`src/rtl/neuron_mac.sv`:
```
// Multiply-accumulate front end of one neuron: sums N_INPUTS x*w terms, scales by 1/16 and clamps to 0..255.
// Optional feature macro: NEURON_MAC_BIAS_EN adds a signed bias input preloaded into the accumulator.
module neuron_mac #(
   parameter int N_INPUTS = 4
) (
   input  logic       clk,
   input  logic       resetn,
   input  logic       start,
   input  logic       x_valid,
   output logic       x_ready,
   input  logic [7:0] x,
   input  logic [7:0] w,
   output logic [7:0] z,
   output logic       z_valid,
   output logic       sat,
   output logic       busy
`ifdef NEURON_MAC_BIAS_EN
   ,
   input  logic [7:0] bias
`endif
);

   typedef enum logic [1:0] {
      IDLE  = 2'd0,
      ACC   = 2'd1,
      SCALE = 2'd2,
      DONE  = 2'd3
   } state_t;

   localparam logic [4:0] LAST_TERM = 5'(N_INPUTS - 1);

   state_t              state, state_next;
   logic [4:0]          term_cnt;
   logic signed [21:0]  acc;
   logic signed [21:0]  acc_init;
   logic signed [16:0]  product;
   logic signed [21:0]  scaled;
   logic                accept;

`ifdef NEURON_MAC_BIAS_EN
   // Bias is pre-shifted so that it lands in z units after the final >>> 4.
   assign acc_init = {{10{bias[7]}}, bias, 4'b0000};
`else
   assign acc_init = '0;
`endif

   assign product = $signed({1'b0, x}) * $signed(w);
   assign scaled  = acc >>> 4;
   assign accept  = x_valid && x_ready;

   always_ff @(posedge clk or negedge resetn) begin
      if (!resetn) state <= IDLE;
      else         state <= state_next;
   end

   always_comb begin
      state_next = state;
      x_ready    = 1'b0;
      z_valid    = 1'b0;
      busy       = 1'b1;
      case (state)
         IDLE: begin
            busy = 1'b0;
            if (start) state_next = ACC;
         end
         ACC: begin
            x_ready = 1'b1;
            if (x_valid && term_cnt == LAST_TERM) state_next = SCALE;
         end
         SCALE: state_next = DONE;
         DONE: begin
            z_valid    = 1'b1;
            state_next = IDLE;
         end
         default: state_next = IDLE;
      endcase
   end

   always_ff @(posedge clk or negedge resetn) begin
      if (!resetn) begin
         acc      <= '0;
         term_cnt <= '0;
      end else if (state == IDLE && start) begin
         acc      <= acc_init;
         term_cnt <= '0;
      end else if (accept) begin
         acc      <= acc + {{5{product[16]}}, product};
         term_cnt <= term_cnt + 5'd1;
      end
   end

   // z/sat are only rewritten in SCALE so they stay stable for a late LUT sample.
   always_ff @(posedge clk or negedge resetn) begin
      if (!resetn) begin
         z   <= '0;
         sat <= 1'b0;
      end else if (state == SCALE) begin
         if (scaled[21]) begin
            z   <= 8'd0;
            sat <= 1'b1;
         end else if (|scaled[20:8]) begin
            z   <= 8'd255;
            sat <= 1'b1;
         end else begin
            z   <= scaled[7:0];
            sat <= 1'b0;
         end
      end
   end

endmodule

```
`config.mk`:
```
export PLATFORM = asap7
export DESIGN_NAME = neuron_mac
export DESIGN_NICKNAME = d
export VERILOG_FILES = /design/src/rtl/neuron_mac.sv
export SDC_FILE = /design/constraint.sdc
export NUM_CORES = 1
export LEC_CHECK = 0
export BUFFER_PORTS_ARGS = -buffer_cell BUFx2_ASAP7_75t_R
export CAP_MARGIN = 15
export CORE_ASPECT_RATIO = 0.5
export CORE_MARGIN = 1
export CORE_UTILIZATION = 60
export CORNER = TC
export DETAILED_ROUTE_END_ITERATION = 7
export HOLD_SLACK_MARGIN = 6.0
export PLACE_DENSITY = 0.8
export SYNTH_ARGS = -nofsm -noshare
export SYNTH_HDL_FRONTEND = slang
export SYNTH_SLANG_ARGS = --single-unit
```
`constraint.sdc`:
```
# times in ps, capacitances in fF
create_clock -name clk -period 1500 [get_ports clk]
set_input_delay 300 -clock clk [delete_from_list [all_inputs] [get_ports clk]]
set_output_delay 300 -clock clk [all_outputs]
set_load 2 [all_outputs]
```
## Word level (Yosys, flattened, before mapping)

Cells that the tools add are included.

| storage, ports and cells | value |
|---|---|
| output and inout port bits | 12 |
| flip-flop bits (word level) | 38 |
| input port bits | 20 |

| operators by class | value |
|---|---|
| add/subtract/negate cells | 2 |
| reductions and logical operators | 7 |
| muxes and demuxes | 14 |
| multiply operators | 1 |
| equality and inequality tests | 6 |

Operators by type and width:

| kind | number |
|---|---|
| 2-to-1 mux 22 bit | 2 |
| adder 22 bit | 1 |
| multiplier 9 x 8 -> 17 bit | 1 |
| 2-to-1 mux 8 bit | 2 |
| 2-to-1 mux 5 bit | 2 |
| OR reduction 10 bit | 1 |
| one-hot mux 2 bit (4 select lines) | 1 |
| adder 5 x 1 -> 5 bit, second input constant | 1 |
| == test 5 x 2 -> 1 bit, second input constant | 1 |
| 2-to-1 mux 1 bit | 5 |
| == test 2 bit, second input constant | 2 |
| 2-to-1 mux 2 bit | 2 |
| != test 2 bit, second input constant | 2 |
| logical AND 1 bit | 3 |
| == test 2 x 1 -> 1 bit, second input constant | 1 |
| zero test 2 bit | 1 |
| AND reduction 2 bit | 1 |
| nonzero test 2 bit | 1 |

## Longest topological paths before layout

Gate-level depths: netlist of run 1.

| logic depth | value |
|---|---|
| depth after elaboration | 5 |
| mapped depth | 24 |
| depth with buffers taken out | 23 |

## Worst setup path after synthesis of run 1

No wires, ideal clock.

| timing path | value |
|---|---|
| path type | in2reg |
| from | input x[0] |
| to | register acc[16] |
| arrival | 1,041.1 ps |
| slack | 432.0 ps |
| data required time | 1,473.1 ps |
| cell stages on the path | 24 |
| cells stage by stage | BUFx2 > AND2x2 > FAx1 > INVx1 > FAx1 > XOR2x2 > FAx1 > INVx1 > FAx1 > INVx1 > FAx1 > INVx1 > FAx1 > FAx1 > INVx1 > MAJx2 > OA221x2 > OAI22x1 > OAI21x1 > MAJx2 > OA211x2 > AOI22x1 > XNOR2x2 > OAI22x1 |

| on the way | value |
|---|---|
| cells in the longest elaborated chain, start to end | 4 |

Ends and longest elaborated chain:

| what | line | source |
|---|---|---|
| from (decl) | 11 | `input logic [7:0] x,` |
| multiplier 9 x 8 -> 17 bit | 47 | `assign product = $signed({1'b0, x}) * $signed(w);` |
| adder 22 bit | 87 | `acc <= acc + {{5{product[16]}}, product};` |
| 2-to-1 mux 22 bit | 86 | `end else if (accept) begin` |
| 2-to-1 mux 22 bit | 83 | `end else if (state == IDLE && start) begin` |
| to (signal assigned) | 84 | `acc <= acc_init;` |
| to (signal assigned) | 87 |  |
| to (decl) | 34 | `logic signed [21:0] acc;` |

Every way passes these cells. The select of a mux whose other input is x is not followed.
A chain may end at the register's enable or synchronous reset.

## Worst setup path in the final report of run 1

| timing path | value |
|---|---|
| from | input w[7] |
| to | register acc[21] |

| on the way | value |
|---|---|
| cells in the longest elaborated chain, start to end | 4 |

Ends and longest elaborated chain:

| what | line | source |
|---|---|---|
| from (decl) | 12 | `input logic [7:0] w,` |
| multiplier 9 x 8 -> 17 bit | 47 |  |
| adder 22 bit | 87 |  |
| 2-to-1 mux 22 bit | 86 |  |
| 2-to-1 mux 22 bit | 83 |  |

Every way passes these cells. The select of a mux whose other input is x is not followed.

==> impl_metrics.json, run 1 <==
{
  "drtAntennaViolNets": 0,
  "cts.sinks": 38,
  "hpwl_um": 933,
  "cts_buffers": 5,
  "synth_xor_xnor_area_share_pct": 13.0,
  "start_util_pct": 61.3,
  "synth_comb_area_leader": "simple AND/OR/NAND/NOR gates",
  "vias": 4729,
  "vias_per_cell": 7.01,
  "multi_input_area_um2": 49.8,
  "wl_m4_um": 125,
  "synthArstFlopShare_pct": 100,
  "reg2reg_to": "acc[16]$_DFFE_PN0P_",
  "cts_setup_buffers": 0,
  "min_path_type": "reg -> reg",
  "num_rows": 28,
  "diodes": 0,
  "synthSimpleGateAreaFrac_pct": 24.2,
  "synth-compound-area-share_pct": 17.3,
  "status": "completed",
  "nFillCells": 662,
  "ys_seq_area_share_pct": 20.3,
  "yosys_warnings": 1,
  "finalClockSkew_ps": 3.98,
  "critical_path.startpoint_type": "primary input",
  "ctsHoldBuffers": 0,
  "synth_cells": 577,
  "max_slew.worst_pin.slew_ps": 225,
  "place_congestion": 0.558,
  "synth-adder-area-share_pct": 15.6,
  "cts_max_level": 2,
  "cts_tree": "done",
  "fin_setup_tns_ps": 0,
  "coreArea_um2": 116,
  "yosys.area.top_type": "DFFASRHQNx1",
  "avgSynthCellArea_um2": 0.123,
  "firstDrtPassIters": 4,
  "drv_cap": 0,
  "drt-m2-wl_um": 469,
  "clk_latency_ps": 56,
  "critPathMaxStageDelay_ps": 142,
  "grt_pass1_vias": 4365,
  "rsz0062_at_grt": "false",
  "yosys-top-cells-area": "DFFASRHQNx1, FAx1, XNOR2x2",
  "drt-initial-drc-count": 135,
  "endpoint": "acc[21]$_DFFE_PN0P_",
  "grt_usage_pct": 8.50,
  "grt_max_degree": 39,
  "crit_required_ps": 1537,
  "clkSlewWorstSetupHoldPaths_ps": 24,
  "r2r_slack_ps": 875,
  "dpl_worst_slack_ps": 351,
  "drive_above_1_share_pct": 36.0,
  "nets": 678,
  "postRouteWirelength_mm": 1.14,
  "setup_viol": 0,
  "slowest_stage": "FAx1",
  "r2r_cells": 19,
  "finalCriticalPeriod_ps": 1082,
  "wl_m3_um": 536,
  "worstPathArrival_ps": 1119,
  "portBuffers": 31,
  "yosysTopAreaCellShare_pct": 20.3,
  "final-seq-area_um2": 14.4,
  "synth_commonest_cells": "INVx1, AND2x2, NAND2x1",
  "synth_top_flop_cell": "DFFASRHQNx1",
  "layout_setup_ws_ps": 418,
  "path_cells": "BUFx2 > AND2x2 > FAx1 > INVx1 > FAx1 > INVx1 > FAx1 > INVx1 > FAx1 > XOR2x2 > OA211x2 > OAI21x1 > XNOR2x2 > XNOR2x2 > AOI211x1 > OA21x2 > MAJx2 > OA221x2 > OA211x2 > OR4x1 > NAND3x1",
  "synth.most_common_cell": "INVx1",
  "ioPinCount": 32,
  "vdd_drop_max_mv": 2.01,
  "grt_pass1_wl_mm": 1.96,
  "reg2reg_from": "acc[0]$_DFFE_PN0P_",
  "synth_area_um2": 71.0,
  "fmaxAchievable_mhz": 924,
  "gr-total-overflow": 0,
  "cts_buffer_depth": 2,
  "dieHeight_um": 9.69,
  "drv_slew": 0,
  "drc": 0,
  "cts_resized": 0,
  "cts-root-buf": "BUFx4",
  "syn2layout_area_growth_pct": 5.11,
  "crit_start": "w[7]",
  "slew_headroom_pct": 29.7,
  "die_w_um": 17.4,
  "path_max_fanout": 14,
  "cpMostUsedCell": "FAx1",
  "power.density_nw_per_um2": 5050,
  "p_leak_nw": 50.0,
  "dieArea_um2": 169,
  "yosysUniqueCellTypes": 42,
  "crit_type": "in -> reg",
  "min_period_over_period_pct": 72.1,
  "min_from": "acc[6]$_DFFE_PN0P_",
  "hold_path_depth": 1,
  "ys_ff_latch": 38,
  "hold_viol": 0,
  "wl_per_cell_um": 1.69,
  "setup.worst_path.end_class": "register"
}
## through the flow
stage / hold slack [ps] / instances / power, mW / cell area, um^2 / util [%]
3_3_place_gp: 64.4 / 667 / 0.353 / 73.7 / 63.6
5_1_grt: 65.1 / 675 / 0.393 / 74.7 / 64.4
2_1_floorplan: 59.2 / 614 / 0.334 / 72.7 / -
3_5_place_dp: 64.4 / 667 / 0.357 / 73.7 / 63.6
4_1_cts: 63.9 / 675 / 0.378 / 74.7 / 64.4
6_report: 64.9 / 675 / 0.377 / 74.7 / 64.4
## worst max-delay path, delay by kind of cell
kind	cells	cell delay [ps]
AND/OR/NAND/NOR	3	95
XOR/XNOR	3	129
buffers and inverters	4	89
adder cells (fa/ha/maj)	5	330
AO/OA/AOI/OAI	6	170
## power breakdown
| part | switching (mW) | leakage (nW) | internal [mW] |
|---|---|---|---|
| Combinational | 0.140 | 42.5 | 0.151 |
| Clock | 0.0102 | 1.24 | 0.0113 |
| Sequential | 0.0163 | 6.33 | 0.0484 |
| Total | 0.167 | 50.0 | 0.210 |
## sequential cells by signal (all words and copies together) (netlist names)
register,count
sat,1
term_cnt,5
state,2
z,8
acc,22
## area by class of cell
class	count	share of cell area (%)
repair buffers	31	3.03
tie cells	38	2.23
flip-flops and latches	38	19.3
clock buffers	7	1.19
well taps	56	2.19
multi-input cells	414	66.7
inverters	90	5.29
clock inverters	1	0.117
## worst min path at each step
stage | to | slack, ps
after detailed placement | acc[6]$_DFFE_PN0P_ | 64
final | acc[6]$_DFFE_PN0P_ | 65
after global placement | acc[6]$_DFFE_PN0P_ | 64
after CTS | acc[6]$_DFFE_PN0P_ | 64
after global routing | acc[6]$_DFFE_PN0P_ | 65
after floorplan | acc[6]$_DFFE_PN0P_ | 59
## cell families (layout without fill, tap and decap cells)
logic type                 after synthesis  count (layout)
other                                    1              38
buffers and inverters                  124             129
adders and majority gates               62              62
AOI/OAI and AO/OA                      107             107
DFF                                     38              38
xor gates and xnor gates                57              57
and+or+nand+nor                        188             188
## cell usage in the layout, fill, tap and decap left out, types with 2 or more instances in the layout
master	instances
OAI21x1	18
TIEHIx1	38
OA21x2	19
NOR2x1	18
AND3x1	19
XNOR2x2	38
OA211x2	7
NAND3x1	2
AND4x1	9
AND5x1	2
OAI22x1	8
NAND2x1	44
OR3x1	7
DFFASRHQNx1	38
XOR2x2	13
AND2x2	66
BUFx4	5
AOI21x1	5
OA221x2	2
OR4x1	4
XNOR2x1	6
AO221x1	3
MAJx2	22
AO22x1	4
NOR3x1	4
INVx1	89
AO21x1	30
OR2x2	11
BUFx2	31
AO32x1	5
FAx1	40
## per-layer routing
layer / vias up / share of wire (%) / track usage, %
M2: 2668 / 41 / 22.7
M6: 0 / 0 / 0
M5: 0 / 1.1 / 1.29
M3: 247 / 47 / 15.8
M7: - / 0 / 0
M4: 10 / 11 / 1.74
M1: 1804 / - / -
(Power assumes the default switching activity.)
==> inputs of run 2 (changes only) <==
ABC_AREA = 1   (was unset)
clock period = 998 ps   (was 1500 ps; I/O delays follow)
==> impl_metrics.json, run 2 <==
{
  "vias": 5069,
  "grt_usage_pct": 8.64,
  "place_congestion": 0.574,
  "min_path_type": "reg -> reg",
  "num_rows": 28,
  "cts_buffer_depth": 2,
  "nFillCells": 681,
  "worstPathArrival_ps": 917,
  "cts_resized": 0,
  "drt-initial-drc-count": 98,
  "finalClockSkew_ps": 3.29,
  "yosys.area.top_type": "DFFASRHQNx1",
  "postRouteWirelength_mm": 1.16,
  "place_area_um2": 77.4,
  "cts_setup_buffers": 0,
  "grt_pass1_vias": 4572,
  "cts.sinks": 38,
  "cts_max_level": 2,
  "p_leak_nw": 50.7,
  "final_cell_mix": "INVx1, NAND2x1, NOR2x1, AND2x2, AOI21x1",
  "final_util_pct": 66.5,
  "fin_area_um2": 78.2,
  "drive_above_1_share_pct": 24.1,
  "yosysTopAreaCellShare_pct": 19.7,
  "power.density_nw_per_um2": 6880,
  "avgSynthCellArea_um2": 0.116,
  "critical_path.startpoint_type": "primary input",
  "status": "completed",
  "fin_setup_tns_ps": 0,
  "clk_latency_ps": 56,
  "coreArea_um2": 118,
  "synth_commonest_cells": "INVx1, NAND2x1, NOR2x1",
  "grt_pass1_wl_mm": 2.04,
  "final_common_cell": "INVx1",
  "layout_setup_ws_ps": 119,
  "ys_seq_area_share_pct": 19.7,
  "grt_max_degree": 39,
  "dieArea_um2": 173,
  "dpl_worst_slack_ps": 51.5,
  "drtAntennaViolNets": 0,
  "nets": 752,
  "ioPinCount": 32,
  "fmaxAchievable_mhz": 1140,
  "dieHeight_um": 9.81,
  "slew_headroom_pct": 47.0,
  "cts_tree": "done",
  "yosys_warnings": 1,
  "r2r_slack_ps": 474,
  "synth_area_um2": 73.2,
  "start_util_pct": 62.3,
  "synth.most_common_cell": "INVx1",
  "drc": 0,
  "wl_per_cell_um": 1.55,
  "min_period_over_period_pct": 88.1,
  "drv_cap": 0,
  "setup.worst_path.end_class": "register",
  "finalCriticalPeriod_ps": 880,
  "yosys-top-cells-area": "DFFASRHQNx1, FAx1, NAND2x1",
  "vdd_drop_max_mv": 2.52,
  "reg_top3": "acc (22), z (8), term_cnt (5)",
  "diodes": 0,
  "ctsHoldBuffers": 0,
  "cts-root-buf": "BUFx4",
  "yosysUniqueCellTypes": 38,
  "portBuffers": 31,
  "ys_ff_latch": 38,
  "synth_top_flop_cell": "DFFASRHQNx1",
  "firstDrtPassIters": 4,
  "vias_per_cell": 6.77,
  "largest_reg_flops": 22,
  "drv_slew": 0,
  "syn2layout_area_growth_pct": 6.83,
  "clkSlewWorstSetupHoldPaths_ps": 24,
  "path_max_fanout": 9,
  "hpwl_mm": 1.01,
  "synth_cells": 633,
  "crit_required_ps": 1035,
  "die_w_um": 17.6,
  "cts_buffers": 5,
  "setup_viol": 0,
  "synthArstFlopShare_pct": 100,
  "max_slew.worst_pin.slew_ps": 169,
  "largest_register": "acc",
  "crit_type": "in -> reg",
  "gr-total-overflow": 0,
  "rsz0062_at_grt": "false",
  "hold_viol": 0
}
==> run 2: worst max-delay path, stage by stage <==
cell and delay (ps):
BUFx2 25, INVx5 20, NOR2x1 19, FAx1 45, INVx1 18, FAx1 41, INVx1 20, FAx1 60
INVx1 20, FAx1 100, NOR2x1 23, INVx1 18, NAND2x1 28, NOR2x1 22, AOI21x1 19, OAI21x1 17
INVx1 20, NOR2x1 21, NAND2x1 18, AOI21x1 16, OAI21x1 23, NAND2x1 20, AND2x2 26, AOI21x1 19
OAI21x1 17, AND2x2 23, OAI21x1 11
==> run 2: cell families (layout without fill, tap and decap cells) <==
| group | Yosys count | in the layout | synth area share, % |
|---|---|---|---|
| and+or+nand+nor | 238 | 238 | 30.1 |
| buffers and inverters | 143 | 166 | 9.70 |
| AOI/OAI and AO/OA | 138 | 138 | 21.7 |
| adders and majority gates | 42 | 42 | 11.5 |
| DFF | 38 | 38 | 19.7 |
| xor gates and xnor gates | 33 | 33 | 7.25 |
| other | 1 | 38 | 0.0597 |
==> run 2: report_power, final <==
part	leakage, nW	internal, mW	switching, mW
logic	43.3	0.171	0.242
clock network	0.989	0.0132	0.0153
registers	6.38	0.0753	0.0212
total	50.7	0.260	0.279
==> run 2: per-stage QoR <==
| stage | hold WS, ps | power, mW | cells |
|---|---|---|---|
| global route | 60.4 | 0.564 | 749 |
| floorplan | 54.3 | 0.472 | 670 |
| global placement | 56.5 | 0.508 | 741 |
| finish | 57.9 | 0.538 | 749 |
| detailed placement | 58.3 | 0.512 | 741 |
| CTS | 57.6 | 0.540 | 749 |
==> run 2: per-layer routing <==
layer  wire [um]  track usage, %
M7             0               0
M6             0               0
M5             9           0.956
M4           147            1.89
M3           521            15.6
M2           481            23.8
==> run 2: layout make-up <==
class / count / area, um^2 / share of cell area (%)
tie: 38 / 1.66 / 2.12
clock inverter: 2 / 0.146 / 0.186
timing repair buffer: 33 / 2.43 / 3.11
sequential: 38 / 14.4 / 18.4
clock buffer: 6 / 0.685 / 0.876
tap: 56 / 1.63 / 2.09
inverter: 125 / 5.58 / 7.14
multi-input combinational: 451 / 51.7 / 66.1
==> run 2: worst paths after layout <==
path,start,to,cells past startpoint
min in group asynchronous,resetn,acc[19]$_DFFE_PN0P_,1
setup reg to reg,state[0]$_DFFE_PN0P_,term_cnt[4]$_DFFE_PN0P_,9
max in group asynchronous,resetn,acc[11]$_DFFE_PN0P_,1
hold / removal,acc[1]$_DFFE_PN0P_,acc[1]$_DFFE_PN0P_,1
setup / recovery,w[7],acc[20]$_DFFE_PN0P_,27
hold reg to reg,acc[1]$_DFFE_PN0P_,acc[1]$_DFFE_PN0P_,1
==> inputs of run 3 (changes only) <==
CORE_UTILIZATION = 50   (was 60)
PLACE_DENSITY = 0.68   (was 0.8)
==> impl_metrics.json, run 3 (same netlist as run 2, synthesis figures left out) <==
{
  "status": "completed",
  "largest_reg_flops": 22,
  "syn2layout_area_growth_pct": 6.97,
  "cts.sinks": 38,
  "critical_path.startpoint_type": "primary input",
  "firstDrtPassIters": 3,
  "wl_per_cell_um": 1.62,
  "slowest_stage": "FAx1",
  "vias": 5028,
  "final_cell_mix": "INVx1, NAND2x1, NOR2x1, AND2x2, AOI21x1",
  "portBuffers": 31,
  "clkSlewWorstSetupHoldPaths_ps": 23,
  "cts-root-buf": "BUFx4",
  "cts_max_level": 2,
  "setup.worst_path.end_class": "register",
  "crit_type": "in -> reg",
  "largest_register": "acc",
  "swShare_pct": 51.7,
  "reg_top3": "acc (22), z (8), term_cnt (5)",
  "grt_usage_pct": 7.80,
  "num_rows": 31,
  "setup_viol": 0,
  "cts_setup_buffers": 0,
  "fin_setup_tns_ps": 0,
  "final_common_cell": "INVx1",
  "cts_buffer_depth": 2,
  "dieArea_um2": 202,
  "drive_above_1_share_pct": 24.0,
  "r2r_cells": 9,
  "coreArea_um2": 143,
  "wl_m4_um": 113,
  "drtAntennaViolNets": 0,
  "power.switching_mw": 0.278,
  "hold_path_depth": 1,
  "dpl_worst_slack_ps": 58.2,
  "share_seq_of_total_power_pct": 17.9,
  "start_util_pct": 51.3,
  "p_clk_share_pct": 5.1,
  "die_w_um": 19.1,
  "fin_area_um2": 78.3,
  "max_slew.worst_pin.slew_ps": 178,
  "dieHeight_um": 10.6,
  "p_int_mw": 0.260,
  "power.density_nw_per_um2": 6860,
  "crit_required_ps": 1035,
  "gr-total-overflow": 0,
  "vias_per_cell": 6.67,
  "grt_pass1_vias": 4595,
  "drt-initial-drc-count": 74,
  "drt-m2-wl_um": 558,
  "grt_max_degree": 39,
  "place_area_um2": 77.6,
  "hpwl_mm": 1.04,
  "path_max_fanout": 8,
  "nets": 752,
  "min_period_over_period_pct": 88.0,
  "layout_setup_ws_ps": 120,
  "p_leak_nw": 50.6,
  "postRouteWirelength_mm": 1.23,
  "drv_cap": 0,
  "worstPathArrival_ps": 916,
  "clk_latency_ps": 56,
  "critPathMaxStageDelay_ps": 85,
  "finalClockSkew_ps": 3.92,
  "cp_num_cells": 24,
  "ioPinCount": 32,
  "hold_viol": 0,
  "slew_headroom_pct": 44.2,
  "path_buf_inv": 6,
  "cts_resized": 0,
  "fmaxAchievable_mhz": 1140,
  "min_path_type": "reg -> reg",
  "wl_m3_um": 543,
  "cts_buffers": 5,
  "drv_slew": 0,
  "p_comb_share_pct": 77.0,
  "place_congestion": 0.588,
  "drc": 0,
  "path_cells": "BUFx2 > NAND2x1 > XOR2x2 > AO32x1 > FAx1 > INVx1 > FAx1 > INVx1 > FAx1 > INVx1 > FAx1 > INVx1 > FAx1 > FAx1 > INVx1 > OAI21x1 > AOI21x1 > OAI21x1 > NAND3x1 > AOI21x1 > AOI21x1 > OAI21x1 > AND2x2 > OAI21x1",
  "vdd_drop_max_mv": 2.03,
  "cpMostUsedCell": "FAx1",
  "diodes": 0,
  "finalCriticalPeriod_ps": 878,
  "cpLargestDelayFamily": "adder cells",
  "rsz0062_at_grt": "false",
  "cts_tree": "done",
  "ctsHoldBuffers": 0,
  "grt_pass1_wl_mm": 2.11
}
[run 3: cell types whose count changed in the layout (fill, tap and decap cells not counted), sizes merged]
cell,before,now
INV,127,126
[run 3: worst reg2reg max path, delay by kind of cell, from the launching register on]
kind / cells / stage delay [ps]
buf+inv: 3 / 135
flops: 1 / 84
simple gates: 6 / 301
[run 3: metal layers]
| metal | share of wire (%) | track usage (%) |
|---|---|---|
| M7 | 0 | 0 |
| M6 | 0 | 0 |
| M5 | 0.73 | 0.908 |
| M4 | 9.2 | 1.53 |
| M3 | 44 | 14.4 |
| M2 | 46 | 21.0 |
[run 3: power by group through the flow]
stage               Clock (mW)  Combinational (mW)  Sequential, mW
floorplan                    0               0.378          0.0940
finish                  0.0274               0.414          0.0964
detailed placement           0               0.416          0.0975
global route            0.0291               0.437          0.0981
CTS                     0.0277               0.416          0.0963
global placement             0               0.411          0.0974
[run 3: cell type report]
cell class | instances | area, um^2
tie cells | 38 | 1.66
repair buffers | 33 | 2.43
well taps | 62 | 1.81
multi-input cells | 451 | 51.7
clock inverters | 1 | 0.0729
inverters | 125 | 5.58
fillers | 851 | 64.5
flip-flops and latches | 38 | 14.4
clock buffers | 6 | 0.685
[run 3: metrics by stage]
stage	hold WS, ps	power [mW]	cells	utilization [%]
2_1_floorplan	54.3	0.472	670	-
3_3_place_gp	56.7	0.509	747	54.3
3_5_place_dp	58.1	0.513	747	54.3
4_1_cts	57.5	0.540	754	54.8
5_1_grt	60.6	0.564	754	54.8
6_report	57.5	0.537	754	54.8
[run 3: final timing paths]
path / from / end / slack [ps]
min in group asynchronous: resetn / acc[17]$_DFFE_PN0P_ / 169
worst min-delay path: acc[1]$_DFFE_PN0P_ / acc[1]$_DFFE_PN0P_ / 58
max in group asynchronous: resetn / acc[11]$_DFFE_PN0P_ / 791
worst min register to register: acc[1]$_DFFE_PN0P_ / acc[1]$_DFFE_PN0P_ / 58
worst max-delay path: w[3] / acc[20]$_DFFE_PN0P_ / 120
worst max register to register: state[0]$_DFFE_PN0P_ / term_cnt[4]$_DFFE_PN0P_ / 463
